### config.mk
export PLATFORM = ihp-sg13g2
export DESIGN_NAME = sudoku_group_mux
export DESIGN_NICKNAME = d
export VERILOG_FILES = /design/src/rtl/sudoku_pkg.sv /design/src/rtl/sudoku_group_mux.sv
export SDC_FILE = /design/constraint.sdc
export NUM_CORES = 1
export LEC_CHECK = 0
export BUFFER_PORTS_ARGS = -buffer_cell sg13g2_buf_2
export CAP_MARGIN = 20
export CORE_MARGIN = 18
export CORE_UTILIZATION = 40
export DETAILED_ROUTE_END_ITERATION = 16
export SLEW_MARGIN = 25
export SYNTH_ARGS = -nofsm -noshare
export SYNTH_HDL_FRONTEND = slang
export SYNTH_SLANG_ARGS = --single-unit
### constraint.sdc
create_clock -name vclk -period 3.8
set_clock_uncertainty 0.2 [all_clocks]
set_input_delay 0.76 -clock vclk [all_inputs]
set_output_delay 0.76 -clock vclk [all_outputs]
set_load 0.02 [all_outputs]
### src/rtl/sudoku_pkg.sv
// Shared types and constants for the serial sudoku board checker.
// cell_index maps (group, position-in-group) to a row-major cell number.
package sudoku_pkg;

  typedef enum logic [1:0] {
    IDLE  = 2'd0,
    LOAD  = 2'd1,
    CHECK = 2'd2,
    DONE  = 2'd3
  } state_t;

  localparam int         NUM_CELLS  = 81;
  localparam int         NUM_GROUPS = 27;
  localparam logic [4:0] ROW_BASE   = 5'd0;
  localparam logic [4:0] COL_BASE   = 5'd9;
  localparam logic [4:0] BOX_BASE   = 5'd18;
  localparam logic [4:0] FAIL_NONE  = 5'd31;

  // Groups 27..31 never occur in CHECK; they harmlessly map to cell 0.
  function automatic logic [6:0] cell_index(input logic [4:0] grp, input logic [3:0] k);
    logic [4:0] box;
    logic [6:0] row;
    logic [6:0] col;
    box = '0;
    row = '0;
    col = '0;
    if (grp < COL_BASE) begin
      row = 7'(grp - ROW_BASE);
      col = 7'(k);
    end else if (grp < BOX_BASE) begin
      row = 7'(k);
      col = 7'(grp - COL_BASE);
    end else if (grp < 5'(NUM_GROUPS)) begin
      box = grp - BOX_BASE;
      row = 7'(box / 5'd3) * 7'd3 + 7'(k / 4'd3);
      col = 7'(box % 5'd3) * 7'd3 + 7'(k % 4'd3);
    end
    return row * 7'd9 + col;
  endfunction

endpackage

### src/rtl/sudoku_group_mux.sv
// Routes the 9 cells of row/column/box group 'group' out in group order.
module sudoku_group_mux
  import sudoku_pkg::*;
(
  input  logic [3:0] cells [NUM_CELLS],
  input  logic [4:0] group,
  output logic [3:0] digits [9]
);

  always_comb begin
    for (int k = 0; k < 9; k++) begin
      digits[k] = cells[cell_index(group, 4'(k))];
    end
  end

endmodule

# --- Yosys cells after proc, flatten, opt, wreduce, memory -nomap -nowiden ---
# Cells that the tools add are included.
totals:
  reg_bits: 0
  output_inout_bits: 36
  word_cells: 112
classes:
  addsub: 15
  n_mul: 11
  div_mod_pow: 2
  n_lt_le_gt_ge: 12
  mux: 63
  bitwise: 9
op_table:
  columns: ["op", "n"]
  rows:
  - ["4-bit binary-select mux with 7-bit select", 9]
  - ["7-bit two-way mux", 36]
  - ["8-bit >= comparator, second input constant", 9]
  - ["4-bit two-way mux", 18]
  - ["7-bit NOT with 8-bit output", 9]
  - ["7-bit adder", 9]
  - ["7-bit by 4-bit multiplier with 7-bit output, second input constant", 9]
  - ["7-bit by 1-bit adder with 7-bit output, second input constant", 2]
  - ["7-bit by 2-bit adder with 7-bit output, second input constant", 2]
  - ["7-bit by 2-bit multiplier with 7-bit output, second input constant", 2]
  - ["5-bit less-than comparator, second input constant", 2]
  - ["5-bit by 2-bit divider with 7-bit output, second input constant", 1]
  - ["5-bit by 2-bit remainder unit with 7-bit output, second input constant", 1]
  - ["5-bit by 4-bit subtractor with 6-bit output, second input constant", 1]
  - ["5-bit by 4-bit less-than comparator with 1-bit output, second input constant", 1]
  - ["5-bit subtractor, second input constant", 1]

# --- Logic depth before layout (Yosys ltp) ---
# Gate-level depths: netlist (run 1).
depth:
  depth_word: 13
  ltp_mapped: 17

# --- Worst setup path after synthesis (run 1) ---
# Ideal clock, no wire load.
synth_timing:
  path_kind: "input to output"
  start: "input port group[1]"
  end: "output port digits[31] (netlist bit)"
  arrival_time_ns: 2.427
  slack_ns: 0.413
  cell_stages: 15
  n_path_buf: 8
  cell_sequence: "buf_8 nor2_2 buf_8 nand2_2 buf_4 a221oi_1 buf_8 buf_8 buf_16 buf_16 buf_16 mux4_1 a21oi_1 a22oi_1 a221oi_1"
synth_rtl:
  columns: ["item", "line_no", "rtl"]
  rows:
  - ["from (decl)", "sudoku_group_mux.sv:6", "input logic [4:0] group,"]
  - ["to (decl)", "sudoku_group_mux.sv:7", "output logic [3:0] digits [9]"]

==> flow_summary.yaml, run 1 <==
power:
  powerComb_mw: 6.06
  p_seq_mw: 0
  switchingPower_mw: 3.06
  top_power_group: "combinational cells"
  seqPwrFrac_pct: 0
  pwr-share-comb_pct: 99.9
  switching_share_pct: 50.4
  power_mw: 6.06
  p_leak_nw: 4810
  ir_drop_uv: 4560
  p_int_mw: 3.00
  powerDensity_nw_per_um2: 85.2
global_routing:
  grt_pass1_vias: 39779
  overflow: 0
  grt_antenna_before_repair: 0
  grt_max_degree: 9
  grt_pass1_wl_um: 356000
  track_usage_pct: 19.2
setup_path:
  crit_arrival_ns: 3.01
  max_stage_delay_ns: 0.29
  critPathSlowestCell: "and4_2"
  start_kind: "input port"
  crit_path_end_kind: "output port"
  crit_path_start: "group[1]"
  path_max_fanout: 8
  critPathKind: "input port to output port"
  cp_cell_sequence: "buf_16 > buf_16 > buf_1 > buf_8 > nor2b_1 > a22oi_1 > and4_2 > buf_8 > buf_1 > nand2_1 > buf_1 > o21ai_1 > a22oi_1 > a21o_1 > a22oi_1 > buf_2"
  crit_required_ns: 2.84
floorplanning:
  start_util_pct: 40.5
  core_um2: 139000
  tap_cells: 0
  num_rows: 98
  die-area_um2: 169000
  die_w_um: 411
  ios: 365
  die_h_um: 411
outcome:
  violations: "setup timing"
  status: "finished with violations"
worst_hold_path:
  hold_path.class: "input port to output port"
  min_from: "cells[3]"
sta:
  fin_crit_sh_pct: 105
  finalCriticalPeriod_ns: 3.97
  worst_pin_slew_ns: 0.510
  drv_fanout: 0
  timing.fmax_mhz: 252
  final_max_slew_viol_count: 0
  setup_ws_ns: -0.172
  setup_viol: 24
  worst_hold_slack_ns: 1.86
  final-hold-violation-count: 0
  relSlewSlack_pct: 79.6
  rsz0062_at_grt: "true"
cells_and_area:
  final_common_cell: "buf_1"
  fin_area_um2: 71200
  antenna_cells: 0
  fin_nets: 5833
  syn_to_final_growth_pct: 26.6
  finish.utilization_pct: 51.3
  drive_gt1_share_pct: 25.2
  clock_buffers: 0
  final-seq-area_um2: 0
  seq_cells: 0
  layout_common_cells: "863 x buf_1, 702 x buf_2, 507 x o21ai_1"
synth:
  synth.avg_cell_area_um2: 13.0
  synth_nets: 4652
  synth_warnings: 0
  synthesis.area_um2: 56200
  ys_types: 39
  syn-instance-count: 4323
  ys_seq_area_share_pct: 0
placed_design:
  gp_congestion: 0.774
  io_buffer_count: 365
  pre_cts_slack_ns: -0.433
  dp_hpwl_um: 223000
  dpl_cell_area_um2: 66600
routing:
  metal3WireLength_um: 114000
  vias_per_cell: 8.06
  num_vias: 44329
  drt_pre_antenna_iters: 5
  ant_nets: 0
  highest_layer: "Metal5"
  metal4_length_um: 43800
  wirelength_um: 266000
  drtIter0Drc: 5842
  drt-metal2-wl_um: 95000
  wl_per_cell_um: 48.3
  drc: 0
clock_network:
  cts_hold_buf: 0
flow_run:
  cap_viol_max_count: 0
path summary, 6_finish.rpt:
path	cells past startpoint	end	slack (ns)
worst min-delay path	6	digits[3]	1.86
worst max-delay path	16	digits[1]	-0.17
power groups by stage:
stage               registers [mW]  clock network [mW]  logic (mW)
floorplan                        0                   0        3.28
global placement                 0                   0        5.34
detailed placement               0                   0        5.39
CTS                              0                   0        5.58
global route                     0                   0        6.17
synth_stat cells, types with 118 or more instances:
| library cell | n | area share (%) |
|---|---|---|
| buf_8 | 118 | 5.0 |
| a21oi_1 | 206 | 3.3 |
| o21ai_1 | 507 | 8.2 |
| a221oi_1 | 162 | 4.2 |
| nor2_1 | 350 | 4.5 |
| a22oi_1 | 203 | 3.9 |
| nand3_1 | 177 | 2.9 |
| mux4_1 | 370 | 25 |
| nor3_1 | 173 | 2.8 |
| buf_1 | 405 | 5.2 |
| buf_4 | 179 | 4.6 |
| buf_2 | 197 | 3.2 |
| mux2_1 | 331 | 11 |
| nand2_1 | 220 | 2.8 |
| nand2b_1 | 205 | 3.3 |
cells by family (layout without fill, tap and decap cells):
kind of cell	count (synthesis)	after routing	synth area share [%]
AOI/OAI and AO/OA	1159	1159	21.5
and+or+nand+nor	1488	1488	23.4
muxes	701	701	35.8
buffers and inverters	972	2151	19.3
xor gates and xnor gates	3	3	0.0775
metal layers:
metal / up-vias / track usage, %
Metal1: 18577 / -
Metal2: 20333 / 39.1
Metal3: 4756 / 30.4
Metal4: 663 / 5.34
Metal5: - / 2.78
critical path: cells and delay by family:
family                 cells  cell delay, ns
AND/OR/NAND/NOR            3            0.53
buffers and inverters      8            0.92
AO/OA/AOI/OAI              5            0.79
area by class of cell:
cell class	count	area (um^2)
fill	8084	67500
inverter	65	365
multi-input combinational	3351	45900
timing repair buffer	2086	24900
per-stage QoR:
step	TNS, ns	cells
6_report	-2.06	5502
5_1_grt	-3.64	5502
4_1_cts	-1.84	5421
3_5_place_dp	-6.56	5337
3_3_place_gp	-6.26	5335
2_1_floorplan	0	4323
timing repair:
item,CTS,global route
resized for setup,203,285
endpoints found under the setup margin,36,36
pin swaps,117,161
setup buffers,91,95
Power figures use the tool's default switching activity.
==> run 2, diff against run 1 <==
--- a/config.mk
+++ b/config.mk
@@ -10,6 +10,7 @@
 export CORE_MARGIN = 18
 export CORE_UTILIZATION = 40
 export DETAILED_ROUTE_END_ITERATION = 16
+export RECOVER_POWER = 50
 export SLEW_MARGIN = 25
 export SYNTH_ARGS = -nofsm -noshare
 export SYNTH_HDL_FRONTEND = slang
==> constraint.sdc (replaced) <==
create_clock -name vclk -period 4.1
set_clock_uncertainty 0.2 [all_clocks]
set_input_delay 0.82 -clock vclk [all_inputs]
set_output_delay 0.82 -clock vclk [all_outputs]
set_load 0.02 [all_outputs]
==> flow_summary.yaml, run 2 (synthesis gave the netlist of run 1 again) <==
power:
  switching_share_pct: 53.7
  top_power_group: "combinational cells"
  p_seq_mw: 0
  seqPwrFrac_pct: 0
  powerComb_mw: 4.95
  powerDensity_nw_per_um2: 78.9
  ir_drop_uv: 2820
  pwr-share-comb_pct: 99.9
  p_leak_nw: 5130
  p_int_mw: 2.29
  switchingPower_mw: 2.66
outcome:
  violations: "setup timing"
  status: "finished with violations"
sta:
  finalCriticalPeriod_ns: 4.31
  worst_pin_slew_ns: 0.561
  fin_crit_sh_pct: 105
  final_max_slew_viol_count: 0
  timing.fmax_mhz: 232
  drv_fanout: 0
  setup_ws_ns: -0.207
  setup_viol: 6
  rsz0062_at_grt: "true"
  final-hold-violation-count: 0
  worst_hold_slack_ns: 1.92
  relSlewSlack_pct: 77.6
setup_path:
  crit_end: "digits[3]"
  path_max_fanout: 8
  crit_required_ns: 3.08
  critPathSlowestCell: "a221oi_1"
  crit_path_start: "group[4]"
  start_kind: "input port"
  critPathKind: "input port to output port"
  max_stage_delay_ns: 0.49
  crit_path_end_kind: "output port"
  crit_arrival_ns: 3.29
  cp_num_buf_inv: 8
  cp_cell_sequence: "buf_4 > buf_8 > buf_1 > or2_1 > buf_4 > o21ai_1 > nor4_2 > buf_8 > buf_4 > nor3_1 > or4_1 > a221oi_1 > buf_2 > a22oi_1 > buf_2"
  cp_num_cells: 15
  cp_common_cell: "buf_4"
  cpLargestDelayFamily: "buffers and inverters"
global_routing:
  grt_antenna_before_repair: 0
  grt_pass1_vias: 38252
  track_usage_pct: 18.4
  grt_pass1_wl_um: 343000
  grt_max_degree: 9
  overflow: 0
worst_hold_path:
  hold_path.class: "input port to output port"
cells_and_area:
  layout_common_cells: "670 x buf_1, 632 x buf_2, 507 x o21ai_1"
  final_common_cell: "buf_1"
  antenna_cells: 0
  fin_area_um2: 62900
  syn_to_final_growth_pct: 11.9
  drive_gt1_share_pct: 20.6
  fill_cells: 8656
  seq_cells: 0
  final-seq-area_um2: 0
  clock_buffers: 0
  fin_nets: 5360
floorplanning:
  num_rows: 98
  die-area_um2: 169000
  die_h_um: 411
  tap_cells: 0
  start_util_pct: 40.5
  ios: 365
  die_w_um: 411
  core_um2: 139000
routing:
  wirelength_um: 253000
  drt-metal2-wl_um: 91300
  drtIter0Drc: 5789
  metal3WireLength_um: 109000
  metal4_length_um: 38400
  vias_per_cell: 8.33
  drc: 0
  wl_per_cell_um: 50.2
  ant_nets: 0
  num_vias: 41870
  drt_pre_antenna_iters: 8
flow_run:
  cap_viol_max_count: 0
clock_network:
  cts_hold_buf: 0
placed_design:
  dpl_cell_area_um2: 61100
  dp_hpwl_um: 213000
  io_buffer_count: 365
  gp_congestion: 0.764
-- run 2: cell types whose count changed in the layout (fill, tap and decap cells not counted), moves of 9 or more --
cell and change:
buf_2 -70, mux2_2 -21, nand2_1 +9, nand2_2 -9, buf_16 -53, a21oi_2 -9
buf_1 -193, a21oi_1 +9, buf_4 -16, mux2_1 +21, buf_8 -141
-- run 2: power groups by stage --
stage               Sequential, mW  Combinational [mW]  Clock (mW)
floorplan                        0                3.04           0
global placement                 0                4.59           0
detailed placement               0                4.62           0
CTS                              0                4.71           0
global route                     0                5.06           0
-- run 2: per-layer routing --
metal   vias up  GRT usage, %  part of all wire [%]
Metal2    19462          37.9                    36
Metal1    17618             -                     -
Metal3     4154          29.3                    43
Metal4      636          4.21                    15
Metal5        -          3.01                   5.4
-- run 2: worst min-delay path by stage --
stage / to / from / cells past startpoint / slack [ns]
finish: digits[1] / cells[1] / 6 / 1.92
floorplan: digits[3] / cells[3] / 4 / 1.71
global route: digits[1] / cells[1] / 6 / 1.98
CTS: digits[1] / cells[1] / 6 / 1.95
detailed placement: digits[1] / cells[1] / 6 / 1.95
global placement: digits[1] / cells[1] / 6 / 1.95
-- run 2: final cells by class --
cell class / instances / area, um^2 / area share, %
Inverter: 65 / 365 / 0.580
Timing Repair Buffer: 1613 / 16900 / 26.8
Multi-Input combinational cell: 3351 / 45600 / 72.6
-- run 2: metrics by stage --
step | setup TNS, ns | worst slack, ns | std cells | power [mW] | util, %
2_1_floorplan | 0 | 0.593 | 4323 | 3.04 | -
3_3_place_gp | -2.25 | -0.359 | 4934 | 4.59 | 44.0
3_5_place_dp | -3.30 | -0.400 | 4935 | 4.62 | 44.0
4_1_cts | -0.0146 | -0.0146 | 4999 | 4.71 | 44.8
5_1_grt | -0.315 | -0.0460 | 5029 | 5.06 | 45.3
6_report | -0.522 | -0.207 | 5029 | 4.96 | 45.3
-- run 2: timing repair --
action                     in CTS  in global routing
setup buffers                  65                 32
resized for setup             110                105
setup endpoints to repair      28                 31
pin swaps                      47                 51
==> run 3, diff against run 2 <==
==> constraint.sdc (replaced) <==
create_clock -name vclk -period 4.1
set_clock_uncertainty 0.2 [all_clocks]
set_input_delay 0.82 -clock vclk [all_inputs]
set_output_delay 0.82 -clock vclk [all_outputs]
set_load 0.1 [all_outputs]
==> flow_summary.yaml, run 3 (synthesis gave the netlist of run 1 again) <==
global_routing:
  overflow: 0
  track_usage_pct: 18.5
  grt_pass1_wl_um: 346000
  grt_pass1_vias: 38777
  grt_max_degree: 9
  grt_antenna_before_repair: 0
routing:
  drt_pre_antenna_iters: 6
  ant_nets: 0
  num_vias: 42690
  vias_per_cell: 8.14
  wirelength_um: 256000
  drc: 0
  wl_per_cell_um: 48.8
  drtIter0Drc: 5965
cells_and_area:
  layout_common_cells: "781 x buf_1, 611 x buf_2, 507 x o21ai_1"
  antenna_cells: 0
  final-seq-area_um2: 0
  drive_gt1_share_pct: 21.9
  final_common_cell: "buf_1"
  fin_area_um2: 67500
  stdcell_count: 5247
  clock_buffers: 0
  fill_cells: 8324
  seq_cells: 0
  finish.utilization_pct: 48.6
  syn_to_final_growth_pct: 20.0
  fin_nets: 5578
sta:
  setup_ws_ns: -0.0664
  final-hold-violation-count: 0
  final_max_slew_viol_count: 0
  fin_crit_sh_pct: 102
  setup_viol: 2
  worst_pin_slew_ns: 0.528
  finalCriticalPeriod_ns: 4.17
  relSlewSlack_pct: 78.9
  timing.fmax_mhz: 240
  drv_fanout: 0
  rsz0062_at_grt: "true"
floorplanning:
  die-area_um2: 169000
  core_um2: 139000
  ios: 365
  start_util_pct: 40.5
  tap_cells: 0
  num_rows: 98
  die_w_um: 411
  die_h_um: 411
setup_path:
  path_max_fanout: 8
  critPathSlowestCell: "a221oi_1"
  cp_num_buf_inv: 7
  crit_path_end_kind: "output port"
  critPathKind: "input port to output port"
  cp_cell_sequence: "buf_16 > or3_1 > buf_8 > buf_4 > buf_4 > buf_1 > o21ai_1 > a221oi_1 > a21o_2 > mux4_1 > nor2_1 > nor4_2 > a221oi_1 > buf_2 > nor3_2 > buf_16"
  crit_required_ns: 3.08
  cp_num_cells: 16
  crit_arrival_ns: 3.15
  cpLargestDelayFamily: "compound AO/OA/AOI/OAI gates"
  max_stage_delay_ns: 0.45
  start_kind: "input port"
power:
  pwr-share-comb_pct: 99.9
  switching_share_pct: 52.2
  powerDensity_nw_per_um2: 87.3
  power_mw: 5.89
  top_power_group: "combinational cells"
  p_int_mw: 2.81
  switchingPower_mw: 3.08
  ir_drop_uv: 2130
  p_seq_mw: 0
  p_leak_nw: 4960
  seqPwrFrac_pct: 0
  powerComb_mw: 5.89
placed_design:
  gp_congestion: 0.742
  dp.cells: 5101
  pre_cts_slack_ns: -0.497
  io_buffer_count: 365
  dp_hpwl_um: 215000
  dpl_cell_area_um2: 64700
worst_hold_path:
  min_from: "cells[2]"
  hold_path.class: "input port to output port"
  min_path_cells: 7
  whs_endpoint: "digits[2]"
clock_network:
  cts_hold_buf: 0
outcome:
  status: "finished with violations"
  violations: "setup timing"
flow_run:
  cap_viol_max_count: 0
==> run 3: cell types whose count changed in the layout (fill, tap and decap cells not counted), moves of 5 or more <==
cell | previous run | this run
buf_4 | 124 | 145
buf_8 | 184 | 242
nor4_2 | 11 | 16
nor3_2 | 5 | 11
buf_2 | 632 | 611
buf_1 | 670 | 781
buf_16 | 3 | 52
nor3_1 | 171 | 165
nor4_1 | 15 | 10
==> run 3: worst max path at each step <==
stage,start,slack [ns],to
4_1_cts,group[1],-0.05,digits[3]
6_report,group[3],-0.07,digits[10]
2_1_floorplan,group[2],-0.11,digits[31]
3_5_place_dp,group[4],-0.50,digits[10]
5_1_grt,group[1],-0.09,digits[35]
3_3_place_gp,group[1],-0.33,digits[3]
==> run 3: through the flow <==
| stage | hold WS, ns | TNS (ns) |
|---|---|---|
| after global placement | 2.03 | -1.27 |
| after CTS | 2.03 | -0.0522 |
| after floorplan | 1.86 | -0.198 |
| final | 2.01 | -0.0742 |
| after detailed placement | 2.03 | -3.92 |
| after global routing | 2.09 | -0.572 |
==> run 3: power by group through the flow <==
stage | logic (mW) | clock network, mW | registers, mW
after global routing | 6.00 | 0 | 0
after CTS | 5.59 | 0 | 0
after detailed placement | 5.49 | 0 | 0
after global placement | 5.45 | 0 | 0
after floorplan | 3.35 | 0 | 0
==> run 3: timing repair <==
item                       in CTS  in global routing
hold endpoints to repair        0                  0
resized for setup              91                203
pin swaps                      48                106
setup buffers                  78                 77
gates cloned                    0                  0
setup endpoints to repair      30                 35
==> run 3: layout make-up <==
type	count	area [um^2]	area share, %
inverters	65	363	0.538
multi-input cells	3351	45700	67.8
repair buffers	1831	21400	31.7
==> run 3: routing by layer <==
| metal | GRT usage (%) | vias to the layer above | wire length, um |
|---|---|---|---|
| Metal3 | 29.4 | 4346 | 110000 |
| Metal4 | 4.90 | 629 | 41000 |
| Metal2 | 37.9 | 19656 | 91800 |
| Metal1 | - | 18059 | - |
| Metal5 | 2.76 | - | 13400 |
